`src/rtl/mul_pkg.sv`:
```
// Shared definitions for the Booth multiplier: FSM state encoding and default width.
package mul_pkg;

    localparam int DEFAULT_WIDTH = 4;

    typedef enum logic [1:0] {
        IDLE = 2'd0,
        RUN  = 2'd1,
        DONE = 2'd2
    } state_t;

endpackage

```
`src/rtl/booth_step.sv`:
```
// One radix-2 Booth iteration: conditional add/subtract of the multiplicand,
// then arithmetic right shift of the {A, Q, Q_-1} chain by one bit.
module booth_step #(
    parameter int WIDTH = 4
) (
    input  logic [WIDTH:0]   a,
    input  logic [WIDTH:0]   m,
    input  logic [WIDTH-1:0] q,
    input  logic             q_m1,
    output logic [WIDTH:0]   a_next,
    output logic [WIDTH-1:0] q_next,
    output logic             q_m1_next
);

    logic [WIDTH:0] sum;

    // Select A+M / A-M / A from the Booth pair, then shift the whole chain right.
    always_comb begin
        sum = a;
        case ({q[0], q_m1})
            2'b01:   sum = a + m;
            2'b10:   sum = a - m;
            default: sum = a;
        endcase
        a_next    = {sum[WIDTH], sum[WIDTH:1]};
        q_next    = {sum[0], q[WIDTH-1:1]};
        q_m1_next = q[0];
    end

endmodule

```
`src/rtl/booth_multiplier.sv`:
```
// Sequential signed Booth multiplier: one Booth step per RUN cycle, result
// registered into P with a one-cycle done pulse when the operation retires.
module booth_multiplier
    import mul_pkg::*;
#(
    parameter int WIDTH = DEFAULT_WIDTH
) (
    input  logic                 clk,
    input  logic                 rst,
    input  logic                 start,
    input  logic [WIDTH-1:0]     M,
    input  logic [WIDTH-1:0]     Q,
    output logic [2*WIDTH-1:0]   P,
    output logic                 busy,
    output logic                 done
);

    localparam int CW = $clog2(WIDTH + 1);

    state_t             state_q, state_d;
    logic [WIDTH:0]     m_q;      // sign-extended multiplicand, so A-M cannot overflow
    logic [WIDTH:0]     a_q;
    logic [WIDTH-1:0]   q_q;
    logic               q_m1_q;
    logic [CW-1:0]      cnt_q;
    logic [2*WIDTH-1:0] p_q;
    logic               done_q;

    logic [WIDTH:0]     a_next;
    logic [WIDTH-1:0]   q_next;
    logic               q_m1_next;

    booth_step #(.WIDTH(WIDTH)) u_step (
        .a         (a_q),
        .m         (m_q),
        .q         (q_q),
        .q_m1      (q_m1_q),
        .a_next    (a_next),
        .q_next    (q_next),
        .q_m1_next (q_m1_next)
    );

    // State register.
    always_ff @(posedge clk) begin
        if (rst) state_q <= IDLE;
        else     state_q <= state_d;
    end

    // Next-state logic; RUN ends on the step that takes the counter to zero.
    always_comb begin
        state_d = state_q;
        case (state_q)
            IDLE:    if (start) state_d = RUN;
            RUN:     if (cnt_q == CW'(1)) state_d = DONE;
            DONE:    state_d = IDLE;
            default: state_d = IDLE;
        endcase
    end

    // Datapath: load operands on accept, step while running, publish result
    // on the edge leaving DONE so P never shows partial products.
    always_ff @(posedge clk) begin
        if (rst) begin
            m_q    <= '0;
            a_q    <= '0;
            q_q    <= '0;
            q_m1_q <= 1'b0;
            cnt_q  <= '0;
            p_q    <= '0;
            done_q <= 1'b0;
        end else begin
            done_q <= 1'b0;
            case (state_q)
                IDLE: begin
                    if (start) begin
                        m_q    <= {M[WIDTH-1], M};
                        q_q    <= Q;
                        a_q    <= '0;
                        q_m1_q <= 1'b0;
                        cnt_q  <= CW'(WIDTH);
                    end
                end
                RUN: begin
                    a_q    <= a_next;
                    q_q    <= q_next;
                    q_m1_q <= q_m1_next;
                    cnt_q  <= cnt_q - CW'(1);
                end
                DONE: begin
                    p_q    <= {a_q[WIDTH-1:0], q_q};
                    done_q <= 1'b1;
                end
                default: ;
            endcase
        end
    end

    assign P    = p_q;
    assign done = done_q;
    assign busy = (state_q == RUN) || (state_q == DONE);

endmodule

```
`config.mk`:
```
export PLATFORM = ihp-sg13g2
export DESIGN_NAME = booth_multiplier
export DESIGN_NICKNAME = d
export VERILOG_FILES = /design/src/rtl/mul_pkg.sv /design/src/rtl/booth_step.sv /design/src/rtl/booth_multiplier.sv
export SDC_FILE = /design/constraint.sdc
export NUM_CORES = 1
export LEC_CHECK = 0
export BUFFER_PORTS_ARGS = -buffer_cell sg13g2_buf_2
export CAP_MARGIN = 20
export CORE_UTILIZATION = 62
export DETAILED_ROUTE_END_ITERATION = 6
export MAX_ROUTING_LAYER = Metal4
export PLACE_DENSITY = 0.95
export SLEW_MARGIN = 5
export SYNTH_ARGS = -nofsm -noshare
export SYNTH_HDL_FRONTEND = slang
export SYNTH_SLANG_ARGS = --single-unit
```
`constraint.sdc`:
```
create_clock -name clk -period 2.6 [get_ports clk]
set_input_delay 0.26 -clock clk [delete_from_list [all_inputs] [get_ports clk]]
set_output_delay 0.26 -clock clk [all_outputs]
set_load 0.01 [all_outputs]
```
`ihp-sg13g2_excerpts/config.mk`:
```
# Some lines of ihp-sg13g2/config.mk
# The design's config.mk overrides what is set with ?=.
export DONT_USE_CELLS += \
sg13g2_lgcp_1 \
sg13g2_sighold \
sg13g2_slgcp_1 \
sg13g2_dfrbp_2
export CORE_MARGIN ?= 17.5
export PLACE_DENSITY ?= 0.65
export MIN_ROUTING_LAYER    ?= Metal2
export MAX_ROUTING_LAYER    ?= Metal5
```
`ihp-sg13g2_excerpts/tech.lef`:
```
# Some lines of ihp-sg13g2/lef/sg13g2_tech.lef
LAYER Metal2
  TYPE ROUTING ;
  DIRECTION VERTICAL ;
  PITCH 0.48 ;
  WIDTH 0.20 ;
END Metal2
LAYER Metal3
  TYPE ROUTING ;
  DIRECTION HORIZONTAL ;
  PITCH 0.42 ;
  WIDTH 0.20 ;
END Metal3
LAYER Metal4
  TYPE ROUTING ;
  DIRECTION VERTICAL ;
  PITCH 0.48 ;
  WIDTH 0.20 ;
END Metal4
LAYER Metal5
  TYPE ROUTING ;
  DIRECTION HORIZONTAL ;
  PITCH 0.42 ;
  WIDTH 0.20 ;
END Metal5
# Some lines of ihp-sg13g2/lef/sg13g2_stdcell.lef
SITE CoreSite
  CLASS CORE ;
  SIZE 0.48 BY 3.78 ;
END CoreSite
```
`ihp-sg13g2_excerpts/setRC.tcl`:
```
# Some lines of ihp-sg13g2/setRC.tcl
# kohm/um and pF/um, for estimates until the routed wires are extracted.
set_layer_rc -layer Metal2 -resistance 2.53519E-03 -capacitance 1.69121E-04
set_layer_rc -layer Metal3 -resistance 1.54329E-03 -capacitance 1.82832E-04
set_layer_rc -layer Metal4 -resistance 6.31424E-04 -capacitance 1.66454E-04
set_layer_rc -layer Metal5 -resistance 6.84051E-04 -capacitance 8.57431E-05
set_wire_rc -signal -resistance 2.07259E-03 -capacitance 1.73072E-04
set_wire_rc -clock -resistance 2.48603E-03 -capacitance 1.44812E-04
```
`ihp-sg13g2_excerpts/cells.lib`:
```
/* Excerpt of the cell library that the flow read, with its values unchanged. It holds, for a
   selection of cell families, the type with the most total area after synthesis of the first run.
   It also covers part of the worst setup path after synthesis of the first run. Some of that path's
   arcs have their delay table, in full. Where several tables fit an arc's edges, the slowest sets
   its delay; tables that set no delay on this path are left out. Everything else is left out. */
/* ihp-sg13g2/lib/sg13g2_stdcell_typ_1p20V_25C.lib */
library (sg13g2_stdcell_typ_1p20V_25C) {
  delay_model : table_lookup;
  capacitive_load_unit (1,pf);
  leakage_power_unit : "1pW";
  time_unit : "1ns";
  voltage_unit : "1V";
  nom_temperature : 25;
  nom_voltage : 1.2;
  operating_conditions (sg13g2_stdcell_typ_1p20V_25C) {
    process : 1;
    temperature : 25;
    voltage : 1.2;
  }
  lu_table_template (TIMING_DELAY_7x7ds1) {
    variable_1 : input_net_transition;
    variable_2 : total_output_net_capacitance;
  }
  cell (sg13g2_a21oi_1) {
    area : 9.072;
    cell_leakage_power : 114.477;
    pin (Y) {
      direction : "output";
      function : "!((A1*A2)+B1)";
      max_capacitance : 0.3;
    }
    pin (A1) {
      direction : "input";
      capacitance : 0.00301392;
      rise_capacitance : 0.00298592;
      fall_capacitance : 0.00304192;
    }
    pin (A2) {
      direction : "input";
      capacitance : 0.00304949;
      rise_capacitance : 0.00309582;
      fall_capacitance : 0.00300316;
    }
    pin (B1) {
      direction : "input";
      capacitance : 0.00287829;
      rise_capacitance : 0.0029488;
      fall_capacitance : 0.00280779;
    }
  }
  cell (sg13g2_a221oi_1) {
    area : 14.5152;
    pin (Y) {
      direction : "output";
      function : "!((A1*A2)+(B1*B2)+C1)";
      max_capacitance : 0.3;
      timing () {
        related_pin : "C1";
        timing_sense : negative_unate;
        timing_type : combinational;
        when : "(!A1 * !A2 * B1 * !B2)";
        cell_rise (TIMING_DELAY_7x7ds1) {
          index_1 ("0.0186, 0.0966, 0.174, 0.3294, 0.6408, 1.263, 2.5074");
          index_2 ("0.001, 0.0234, 0.039, 0.0648, 0.108, 0.18, 0.3");
          values ( \
            "0.0608354, 0.227885, 0.341697, 0.529318, 0.843513, 1.36626, 2.23792", \
            "0.0892334, 0.26018, 0.37449, 0.563122, 0.87719, 1.40026, 2.27207", \
            "0.109292, 0.292247, 0.406441, 0.594483, 0.909389, 1.43285, 2.30499", \
            "0.137198, 0.353747, 0.473468, 0.66322, 0.977477, 1.50082, 2.3732", \
            "0.175883, 0.451569, 0.591102, 0.796462, 1.11776, 1.64131, 2.51338", \
            "0.228116, 0.588272, 0.763505, 1.01112, 1.37087, 1.91693, 2.78838", \
            "0.29925, 0.771963, 1.00366, 1.3207, 1.76815, 2.39893, 3.33436" \
          );
        }
      }
    }
    pin (A1) {
      direction : "input";
      capacitance : 0.00296655;
      rise_capacitance : 0.00294125;
      fall_capacitance : 0.00299185;
    }
    pin (A2) {
      direction : "input";
      capacitance : 0.00300247;
      rise_capacitance : 0.00305076;
      fall_capacitance : 0.00295419;
    }
    pin (B1) {
      direction : "input";
      capacitance : 0.00292453;
      rise_capacitance : 0.00291621;
      fall_capacitance : 0.00293285;
    }
    pin (B2) {
      direction : "input";
      capacitance : 0.00302059;
      rise_capacitance : 0.00308525;
      fall_capacitance : 0.00295594;
    }
    pin (C1) {
      direction : "input";
      capacitance : 0.0028559;
      rise_capacitance : 0.00293337;
      fall_capacitance : 0.00277843;
    }
  }
  cell (sg13g2_dfrbpq_1) {
    area : 48.9888;
    cell_leakage_power : 510.516;
    pin (Q) {
      direction : "output";
      function : "IQ";
      max_capacitance : 0.3;
    }
    pin (CLK) {
      direction : "input";
      capacitance : 0.00276968;
      rise_capacitance : 0.00296935;
      fall_capacitance : 0.00253673;
    }
    pin (D) {
      direction : "input";
      capacitance : 0.00141962;
      rise_capacitance : 0.00140953;
      fall_capacitance : 0.00142972;
    }
    pin (RESET_B) {
      direction : "input";
      capacitance : 0.00508666;
      rise_capacitance : 0.00509659;
      fall_capacitance : 0.00507838;
    }
    ff (IQ,IQN) {
      clear : "RESET_B'";
      clocked_on : "CLK";
      next_state : "D";
    }
  }
  cell (sg13g2_mux2_2) {
    area : 19.9584;
    pin (X) {
      direction : "output";
      function : "(!S*A0)+(S*A1)";
      max_capacitance : 0.6;
      timing () {
        related_pin : "S";
        timing_sense : negative_unate;
        timing_type : combinational;
        when : "(A0 * !A1)";
        cell_fall (TIMING_DELAY_7x7ds1) {
          index_1 ("0.0186, 0.0966, 0.174, 0.3294, 0.6408, 1.263, 2.5074");
          index_2 ("0.001, 0.0468, 0.078, 0.1296, 0.216, 0.36, 0.6");
          values ( \
            "0.15996, 0.238554, 0.27659, 0.335951, 0.43254, 0.592519, 0.858846", \
            "0.193317, 0.272163, 0.310003, 0.369416, 0.466192, 0.626262, 0.892759", \
            "0.214624, 0.293276, 0.331283, 0.390525, 0.48729, 0.647503, 0.913652", \
            "0.245266, 0.323874, 0.36169, 0.42102, 0.517797, 0.677954, 0.944068", \
            "0.28999, 0.36845, 0.406695, 0.465923, 0.56268, 0.722743, 0.98889", \
            "0.352524, 0.431608, 0.469421, 0.528779, 0.62552, 0.785975, 1.05203", \
            "0.437078, 0.517357, 0.555379, 0.61486, 0.71183, 0.872073, 1.13843" \
          );
        }
      }
    }
    pin (A0) {
      direction : "input";
      capacitance : 0.00277208;
      rise_capacitance : 0.00281155;
      fall_capacitance : 0.0027326;
    }
    pin (A1) {
      direction : "input";
      capacitance : 0.00287527;
      rise_capacitance : 0.00291488;
      fall_capacitance : 0.00283566;
    }
    pin (S) {
      direction : "input";
      capacitance : 0.00504218;
      rise_capacitance : 0.0050886;
      fall_capacitance : 0.00499575;
    }
  }
  cell (sg13g2_nand2_1) {
    area : 7.2576;
    cell_leakage_power : 81.2456;
    pin (Y) {
      direction : "output";
      function : "!(A*B)";
      max_capacitance : 0.3;
    }
    pin (A) {
      direction : "input";
      capacitance : 0.00288593;
      rise_capacitance : 0.00292764;
      fall_capacitance : 0.00284422;
    }
    pin (B) {
      direction : "input";
      capacitance : 0.00297812;
      rise_capacitance : 0.00309603;
      fall_capacitance : 0.0028602;
    }
  }
  cell (sg13g2_nor2_1) {
    area : 7.2576;
    cell_leakage_power : 82.9235;
    pin (Y) {
      direction : "output";
      function : "!(A+B)";
      max_capacitance : 0.3;
    }
    pin (A) {
      direction : "input";
      capacitance : 0.00304068;
      rise_capacitance : 0.00301218;
      fall_capacitance : 0.00306918;
    }
    pin (B) {
      direction : "input";
      capacitance : 0.00291906;
      rise_capacitance : 0.00299277;
      fall_capacitance : 0.00284534;
    }
  }
  cell (sg13g2_nor3_1) {
    area : 9.072;
    pin (Y) {
      direction : "output";
      function : "!(A+B+C)";
      max_capacitance : 0.3;
      timing () {
        related_pin : "B";
        timing_sense : negative_unate;
        timing_type : combinational;
        cell_fall (TIMING_DELAY_7x7ds1) {
          index_1 ("0.0186, 0.0966, 0.174, 0.3294, 0.6408, 1.263, 2.5074");
          index_2 ("0.001, 0.0234, 0.039, 0.0648, 0.108, 0.18, 0.3");
          values ( \
            "0.0273602, 0.0768107, 0.110157, 0.165141, 0.257053, 0.410222, 0.665257", \
            "0.0555303, 0.123415, 0.159222, 0.215354, 0.307246, 0.460181, 0.715334", \
            "0.071386, 0.158705, 0.200644, 0.26168, 0.356224, 0.509528, 0.764505", \
            "0.0924749, 0.211859, 0.265388, 0.339547, 0.445844, 0.605727, 0.861685", \
            "0.12004, 0.28928, 0.362413, 0.460102, 0.592818, 0.779161, 1.054", \
            "0.152371, 0.3957, 0.500718, 0.635132, 0.816247, 1.05449, 1.38434", \
            "0.185397, 0.52852, 0.68235, 0.879703, 1.13179, 1.46298, 1.8961" \
          );
        }
      }
    }
    pin (A) {
      direction : "input";
      capacitance : 0.00301098;
      rise_capacitance : 0.00297013;
      fall_capacitance : 0.00305182;
    }
    pin (B) {
      direction : "input";
      capacitance : 0.00302226;
      rise_capacitance : 0.00301265;
      fall_capacitance : 0.00303188;
    }
    pin (C) {
      direction : "input";
      capacitance : 0.00289876;
      rise_capacitance : 0.00297618;
      fall_capacitance : 0.00282134;
    }
  }
}
```
Cells and area after synthesis of the first run, for the excerpt's cell types

Instances and area:

| cell             | count | area of all instances (µm²) |
|---|---|---|
| dfrbpq_1         | 27    | 1322.7 |
| nand2_1          | 34    | 246.8 |
| a21oi_1          | 21    | 190.5 |
| nor2_1           | 18    | 130.6 |
| a221oi_1         | 7     | 101.6 |
| nor3_1           | 6     | 54.4 |
| mux2_2           | 2     | 39.9 |
| other types (24) | 77    | 872.5 |
| all cells        | 192   | 2959.1 |

Slew, load and delay along the worst setup path after synthesis of the first run

No wires, ideal clock.

Path type: register to register
Launch clock arrival: 0.0000 ns

Arc by arc:

| cell     | timing arc | transitions | slew at the input (ns) | output load (pF) | cell delay (ns) |
|---|---|---|---|---|---|
| dfrbpq_1 | CLK->Q     | rise->rise  | 0.0000                 | 0.0173           | 0.1948 |
| buf_16   | A->X       | rise->rise  | 0.0798                 | 0.0304           | 0.0914 |
| nor2b_2  | B_N->Y     | rise->rise  | 0.0244                 | 0.0241           | 0.1497 |
| nor3_1   | B->Y       | rise->fall  | 0.1210                 | 0.0028           | 0.0664 |
| a221oi_1 | C1->Y      | fall->rise  | 0.0409                 | 0.0115           | 0.1476 |
| mux2_2   | S->X       | rise->fall  | 0.2108                 | 0.0057           | 0.2300 |
| or4_1    | B->X       | fall->fall  | 0.0409                 | 0.0029           | 0.1963 |
| nand3_1  | B->Y       | fall->rise  | 0.0420                 | 0.0014           | 0.0391 |

Data arrival time: 1.1154 ns
Required time: 2.4801 ns
Slack: 1.3647 ns

==> run summary, run 1 <==
DR iter-0 viols = 93
Final Hold Vio Count = 0
Fillcell total = 192
Register area share after synthesis = 44.7%
CTS buffer count = 5
Fin nets = 257
F_max = 740 MHz
Synth area leader = dfrbpq_1
Via Count = 1433
Routability cong. = 0.559
Metal2 Resource Use GR = 19.6%
Most frequent cells in the layout = nand2_1, dfrbpq_1, tiehi
Commonest register cell after synthesis = dfrbpq_1
Router iterations before antenna repair = 4
Power per cell area = 249 nW/um^2
Routed WL = 4970 um
H-tree levels = 2
Largest net degree at the start of global routing = 9
Clock buffer depth = 2
Worst Tran Pin Value = 0.367 ns
Yosys top cell area share = 44.7%
Clock Tree Root = buf_2
Die span in x = 104 um
Io pins = 21
Crit start category = register
Register Area = 1320 um^2
Die H = 104 um
Max-fanout violation count = 0
CP max stage delay = 0.26 ns
Yosys reg bits = 27
WS Path Type = register to register
DP Area = 3230 um^2
Ratio of cells with drive above 1 in the final layout = 12.2%
Final min period = 1.35 ns
Metal4 Track Usage GR = 0.271%
DRC Markers = 0
Finished Cell Area = 3280 um^2
Final setup fails = 0
Post-CTS Resized = 0
Vias in the first global route = 1418
Post-CTS setup buffer count = 0
Data required, critical path = 2.69 ns
RSZ-0062 raised after global routing = no
Synth unique cells = 31
CTS clk-pin slew, worst paths = 0.08 ns
GRT overflow = 0
Crit-path max FO = 6
TAP cells = 0
CTS tree = done
Most common cell after layout, fill and taps aside = nand2_1
Final Skew = 0.00800 ns
Ant. Diodes = 0
Period utilisation layout = 52.0%
Mapped cell area = 2960 um^2
Maximum vdd ir drop = 3.18 mV
DRT antenna net count = 0
Core box area = 4410 um^2
WL/cell = 20.3 um
Clk Latency, worst-skew pair = 0.21 ns
DIE AREA = 10800 um^2
Cells along the critical path = nand2b_2 > a22oi_1 > a221oi_1 > mux2_2 > or4_1 > nand3_1
Final Max Tran Viols = 0
Area growth from synthesis to layout = 10.8%
GR peak layer = Metal2
Starting Density = 67.1%
Metal3 GRT Util = 9.32%
Initial antenna violation count = 0
Synth top area cells = dfrbpq_1, nand2_1, a21oi_1
Max transition margin = 85.4%
CTS sink cnt = 27
Multi-input gate area = 1410 um^2
# rows = 17
CP Capture Type = register
Worst hold path class = input pin to register
Global-route wire length before repair = 8370 um
Vias per cell = 5.85
Leakage = 0.0869 uW
Crit path DAT = 1.45 ns
Status = complete, no violations
Mapped Cells = 192
Hold-fix buffers, CTS = 0
Detailed Place HPWL = 3990 um
Max cap viols = 0
Fin Setup TNS = 0 ns
GRT Resource Usage Total = 9.69%
Slowest CP cell = dfrbpq_1
Ys Warns = 1
Average cell area after synthesis = 15.4 um^2
Number of I/O port buffers = 20
Hold slack = 0.202 ns
[metal layers]
layer | wire length (um) | vias up
Metal4 | 256 | 0
Metal3 | 1960 | 49
Metal1 | - | 760
Metal5 | 0 | -
Metal2 | 2740 | 624
[synth_stat cells (3+ instances only)]
cell type,n
a21o_1,4
a21oi_1,21
a221oi_1,7
a22oi_1,5
and2_1,4
buf_1,4
buf_4,3
buf_8,3
dfrbpq_1,27
inv_1,6
nand2_1,34
nand2b_1,7
nand3_1,3
nor2_1,18
nor2b_1,5
nor3_1,6
o21ai_1,13
xnor2_1,5
[critical path, delay by kind of cell (launching register included)]
kind,cells,cell delay [ns]
AO/OA/AOI/OAI,2,0.33
flip-flops,1,0.26
multiplexers,1,0.24
AND/OR/NAND/NOR,3,0.40
[power breakdown]
part / internal [uW] / switching (uW)
logic: 41.2 / 62.3
clock network: 40.0 / 84.9
registers: 578 / 10.7
total: 659 / 158
[final timing paths]
| kind | slack, ns | cells after the start | from | to |
|---|---|---|---|---|
| min reg2reg | 0.31 | 2 | P[4] | P[4] |
| max | 1.25 | 6 | q_m1_q | a_q[1] |
| max reg2reg | 1.25 | 6 | q_m1_q | a_q[1] |
| min | 0.20 | 2 | rst | a_q[0] |
[metrics by stage]
| stage | setup slack [ns] | total power [uW] | util, % | std cells |
|---|---|---|---|---|
| floorplan | 1.36 | 687 | - | 218 |
| global placement | 1.34 | 699 | 73.2 | 239 |
| detailed placement | 1.30 | 703 | 73.2 | 239 |
| CTS | 1.26 | 818 | 74.3 | 245 |
| global route | 1.14 | 852 | 74.3 | 245 |
| finish | 1.25 | 817 | 74.3 | 245 |
[cell families (layout without fill, tap and decap cells)]
family                 count (synthesis)  count (layout)  synth area share, %
AO/OA/AOI/OAI                         50              50                 17.4
XOR/XNOR                               6               6                 2.94
buffers and inverters                 17              44                 7.48
flip-flops                            27              27                 44.7
multiplexers                           3               3                 1.96
other                                  1              27                0.245
AND/OR/NAND/NOR                       88              88                 25.3
[sequential cells by signal (all words and copies together), names as in the netlist]
register / cells
P: 8
a_q: 4
m_q: 4
q_q: 4
cnt_q: 3
state_q: 2
done: 1
q_m1_q: 1
[final cells by class]
type | count | share of cell area [%]
multi-input combinational | 147 | 42.9
sequential | 27 | 40.3
timing repair buffer | 32 | 8.19
tie | 27 | 5.98
clock buffer | 5 | 1.38
inverter | 6 | 0.996
clock inverter | 1 | 0.166
Note: power is estimated with default switching activity, not from simulation.
==> run 2, diff against run 1 <==
--- a/config.mk
+++ b/config.mk
@@ -7,10 +7,10 @@
 export LEC_CHECK = 0
 export BUFFER_PORTS_ARGS = -buffer_cell sg13g2_buf_2
 export CAP_MARGIN = 20
-export CORE_UTILIZATION = 62
+export CORE_UTILIZATION = 52
 export DETAILED_ROUTE_END_ITERATION = 6
 export MAX_ROUTING_LAYER = Metal4
-export PLACE_DENSITY = 0.95
+export PLACE_DENSITY = 0.86
 export SLEW_MARGIN = 5
 export SYNTH_ARGS = -nofsm -noshare
 export SYNTH_HDL_FRONTEND = slang
==> constraint.sdc (replaced) <==
create_clock -name clk -period 1.2 [get_ports clk]
set_input_delay 0.12 -clock clk [delete_from_list [all_inputs] [get_ports clk]]
set_output_delay 0.12 -clock clk [all_outputs]
set_load 0.01 [all_outputs]
==> run summary, run 2 (synthesized netlist as in run 1, its figures left out) <==
Status = finished with violations
Failing checks = setup timing
Max FFs per register = 8 (unchanged)
Hold-fix buffers, CTS = 0 (unchanged)
Clock Tree Root = buf_4
Crit-path max FO = 4 (-2)
Core box area = 5380 um^2 (+22%)
Max-fanout violation count = 0 (unchanged)
Router iterations before antenna repair = 4 (unchanged)
DRT antenna net count = 0 (unchanged)
Most common cell after layout, fill and taps aside = nand2_1
Starting Density = 55.0% (-12 points)
Io pins = 21 (unchanged)
Detailed Place HPWL = 3850 um (-3.4%)
CP Capture Type = register
Max cap viols = 0 (unchanged)
Finished Cell Area = 3540 um^2 (+7.9%)
Slowest CP cell = mux2_1
Vias in the first global route = 1503 (+6.0%)
Leakage = 0.129 uW (+49%)
Vias per cell = 5.42 (-7.3%)
Fin Setup TNS = -0.104 ns (-0.104 ns)
Cells along the critical path = nand2b_2 > buf_1 > a21o_1 > a221oi_1 > mux2_1 > or4_1 > nand3_1
Number of I/O port buffers = 20 (unchanged)
CTS clk-pin slew, worst paths = 0.06 ns (-0.02 ns)
Final Skew = 0.00967 ns (+0.00167 ns)
WS Path Type = register to register
TAP cells = 0 (unchanged)
Fin nets = 278 (+8.2%)
Final Hold Vio Count = 0 (unchanged)
DR iter-0 viols = 105 (+13%)
# rows = 19 (+2)
Ant. Diodes = 0 (unchanged)
Crit start category = register
Crit path DAT = 1.36 ns (-0.09 ns)
CTS sink cnt = 27 (unchanged)
Largest net degree at the start of global routing = 9 (unchanged)
Routability cong. = 0.557 (-0.47%)
CP max stage delay = 0.22 ns (-0.04 ns)
Post-layout util = 65.8% (-8.6 points)
Data required, critical path = 1.28 ns (-1.41 ns)
Clk Latency, worst-skew pair = 0.20 ns (about the same)
Register Area = 1330 um^2 (+0.55%)
Most frequent cells in the layout = nand2_1, buf_1, tiehi
WL/cell = 19.4 um (-4.4%)
Via Count = 1453 (+1.4%)
Ratio of cells with drive above 1 in the final layout = 16.8% (+4.5 points)
Fillcell total = 286 (+49%)
Clock buffer depth = 2 (unchanged)
Final min period = 1.28 ns (-0.0725 ns)
GRT overflow = 0 (unchanged)
CTS buffer count = 5 (unchanged)
Final setup fails = 3 (+3)
Hold slack = 0.0823 ns (-0.120 ns)
H-tree levels = 2 (unchanged)
DRC Markers = 0 (unchanged)
Die H = 110 um (+6.1%)
F_max = 782 MHz (+5.7%)
RSZ-0062 raised after global routing = yes
Max transition margin = 83.9% (-1.5 points)
Routed WL = 5190 um (+4.6%)
GRT Resource Usage Total = 8.51% (-1.2 points)
Die span in x = 110 um (+6.1%)
Global-route wire length before repair = 8450 um (+0.86%)
Initial antenna violation count = 0 (unchanged)
DP Area = 3310 um^2 (+2.6%)
Worst Tran Pin Value = 0.404 ns (+0.0371 ns)
Final Max Tran Viols = 0 (unchanged)
Power per cell area = 545 nW/um^2 (+120%)
CTS tree = done
DIE AREA = 12200 um^2 (+13%)
Maximum vdd ir drop = 3.51 mV (+10%)
Period utilisation layout = 107% (+55 points)
Area growth from synthesis to layout = 19.5%
Worst hold path class = input pin to register
Multi-input gate area = 1440 um^2 (+2.6%)
Fin worst setup slack = -0.0796 ns (-1.33 ns)
==> run 2: worst paths after layout <==
| kind | from | to | slack [ns] | cells past startpoint |
|---|---|---|---|---|
| min reg2reg | P[3] | P[3] | 0.30 | 2 |
| min | M[1] | m_q[1] | 0.08 | 3 |
| max | q_m1_q | a_q[1] | -0.08 | 7 |
| max reg2reg | q_m1_q | a_q[1] | -0.08 | 7 |
==> run 2: cell type report <==
type,instances,area share [%]
Clock buffer,7,2.46
Timing Repair Buffer,53,12.5
Inverter,6,0.924
Multi-Input combinational cell,147,40.8
Sequential cell,27,37.6
Clock inverter,1,0.154
Tie cell,27,5.54
==> run 2: through the flow <==
step / setup WS (ns) / power [uW] / std cells
3_3_place_gp: -0.00183 / 1530 / 248
5_1_grt: -0.118 / 2000 / 268
2_1_floorplan: 0.0000966 / 1490 / 218
6_report: -0.0796 / 1930 / 268
3_5_place_dp: -0.0420 / 1540 / 248
4_1_cts: 0.000531 / 1910 / 261
==> run 2: timing repair <==
item | 4_1_cts | 5_1_grt
setup buffers | 5 | 7
gates resized for setup | 3 | 9
pin swaps | 2 | 4
endpoints found under the setup margin | 3 | 4
==> run 2: power by group <==
group	switching (uW)	total [uW]	internal, uW
Sequential	24.0	1290	1260
Combinational	150	265	115
Clock	200	376	176
Total	374	1930	1550
==> run 2: layer usage <==
metal	vias up	wire length [um]	track usage, %
Metal1	806	-	-
Metal2	620	3020	17.1
Metal3	27	2060	8.40
Metal4	0	114	0.0792
Metal5	-	0	-
==> run 2: worst max-delay path, delay by kind of cell (launching register included) <==
| kind | cells | cell delay (ns) |
|---|---|---|
| muxes | 1 | 0.22 |
| AOI/OAI and AO/OA | 2 | 0.28 |
| and+or+nand+nor | 3 | 0.37 |
| DFF | 1 | 0.20 |
| buffers and inverters | 1 | 0.08 |
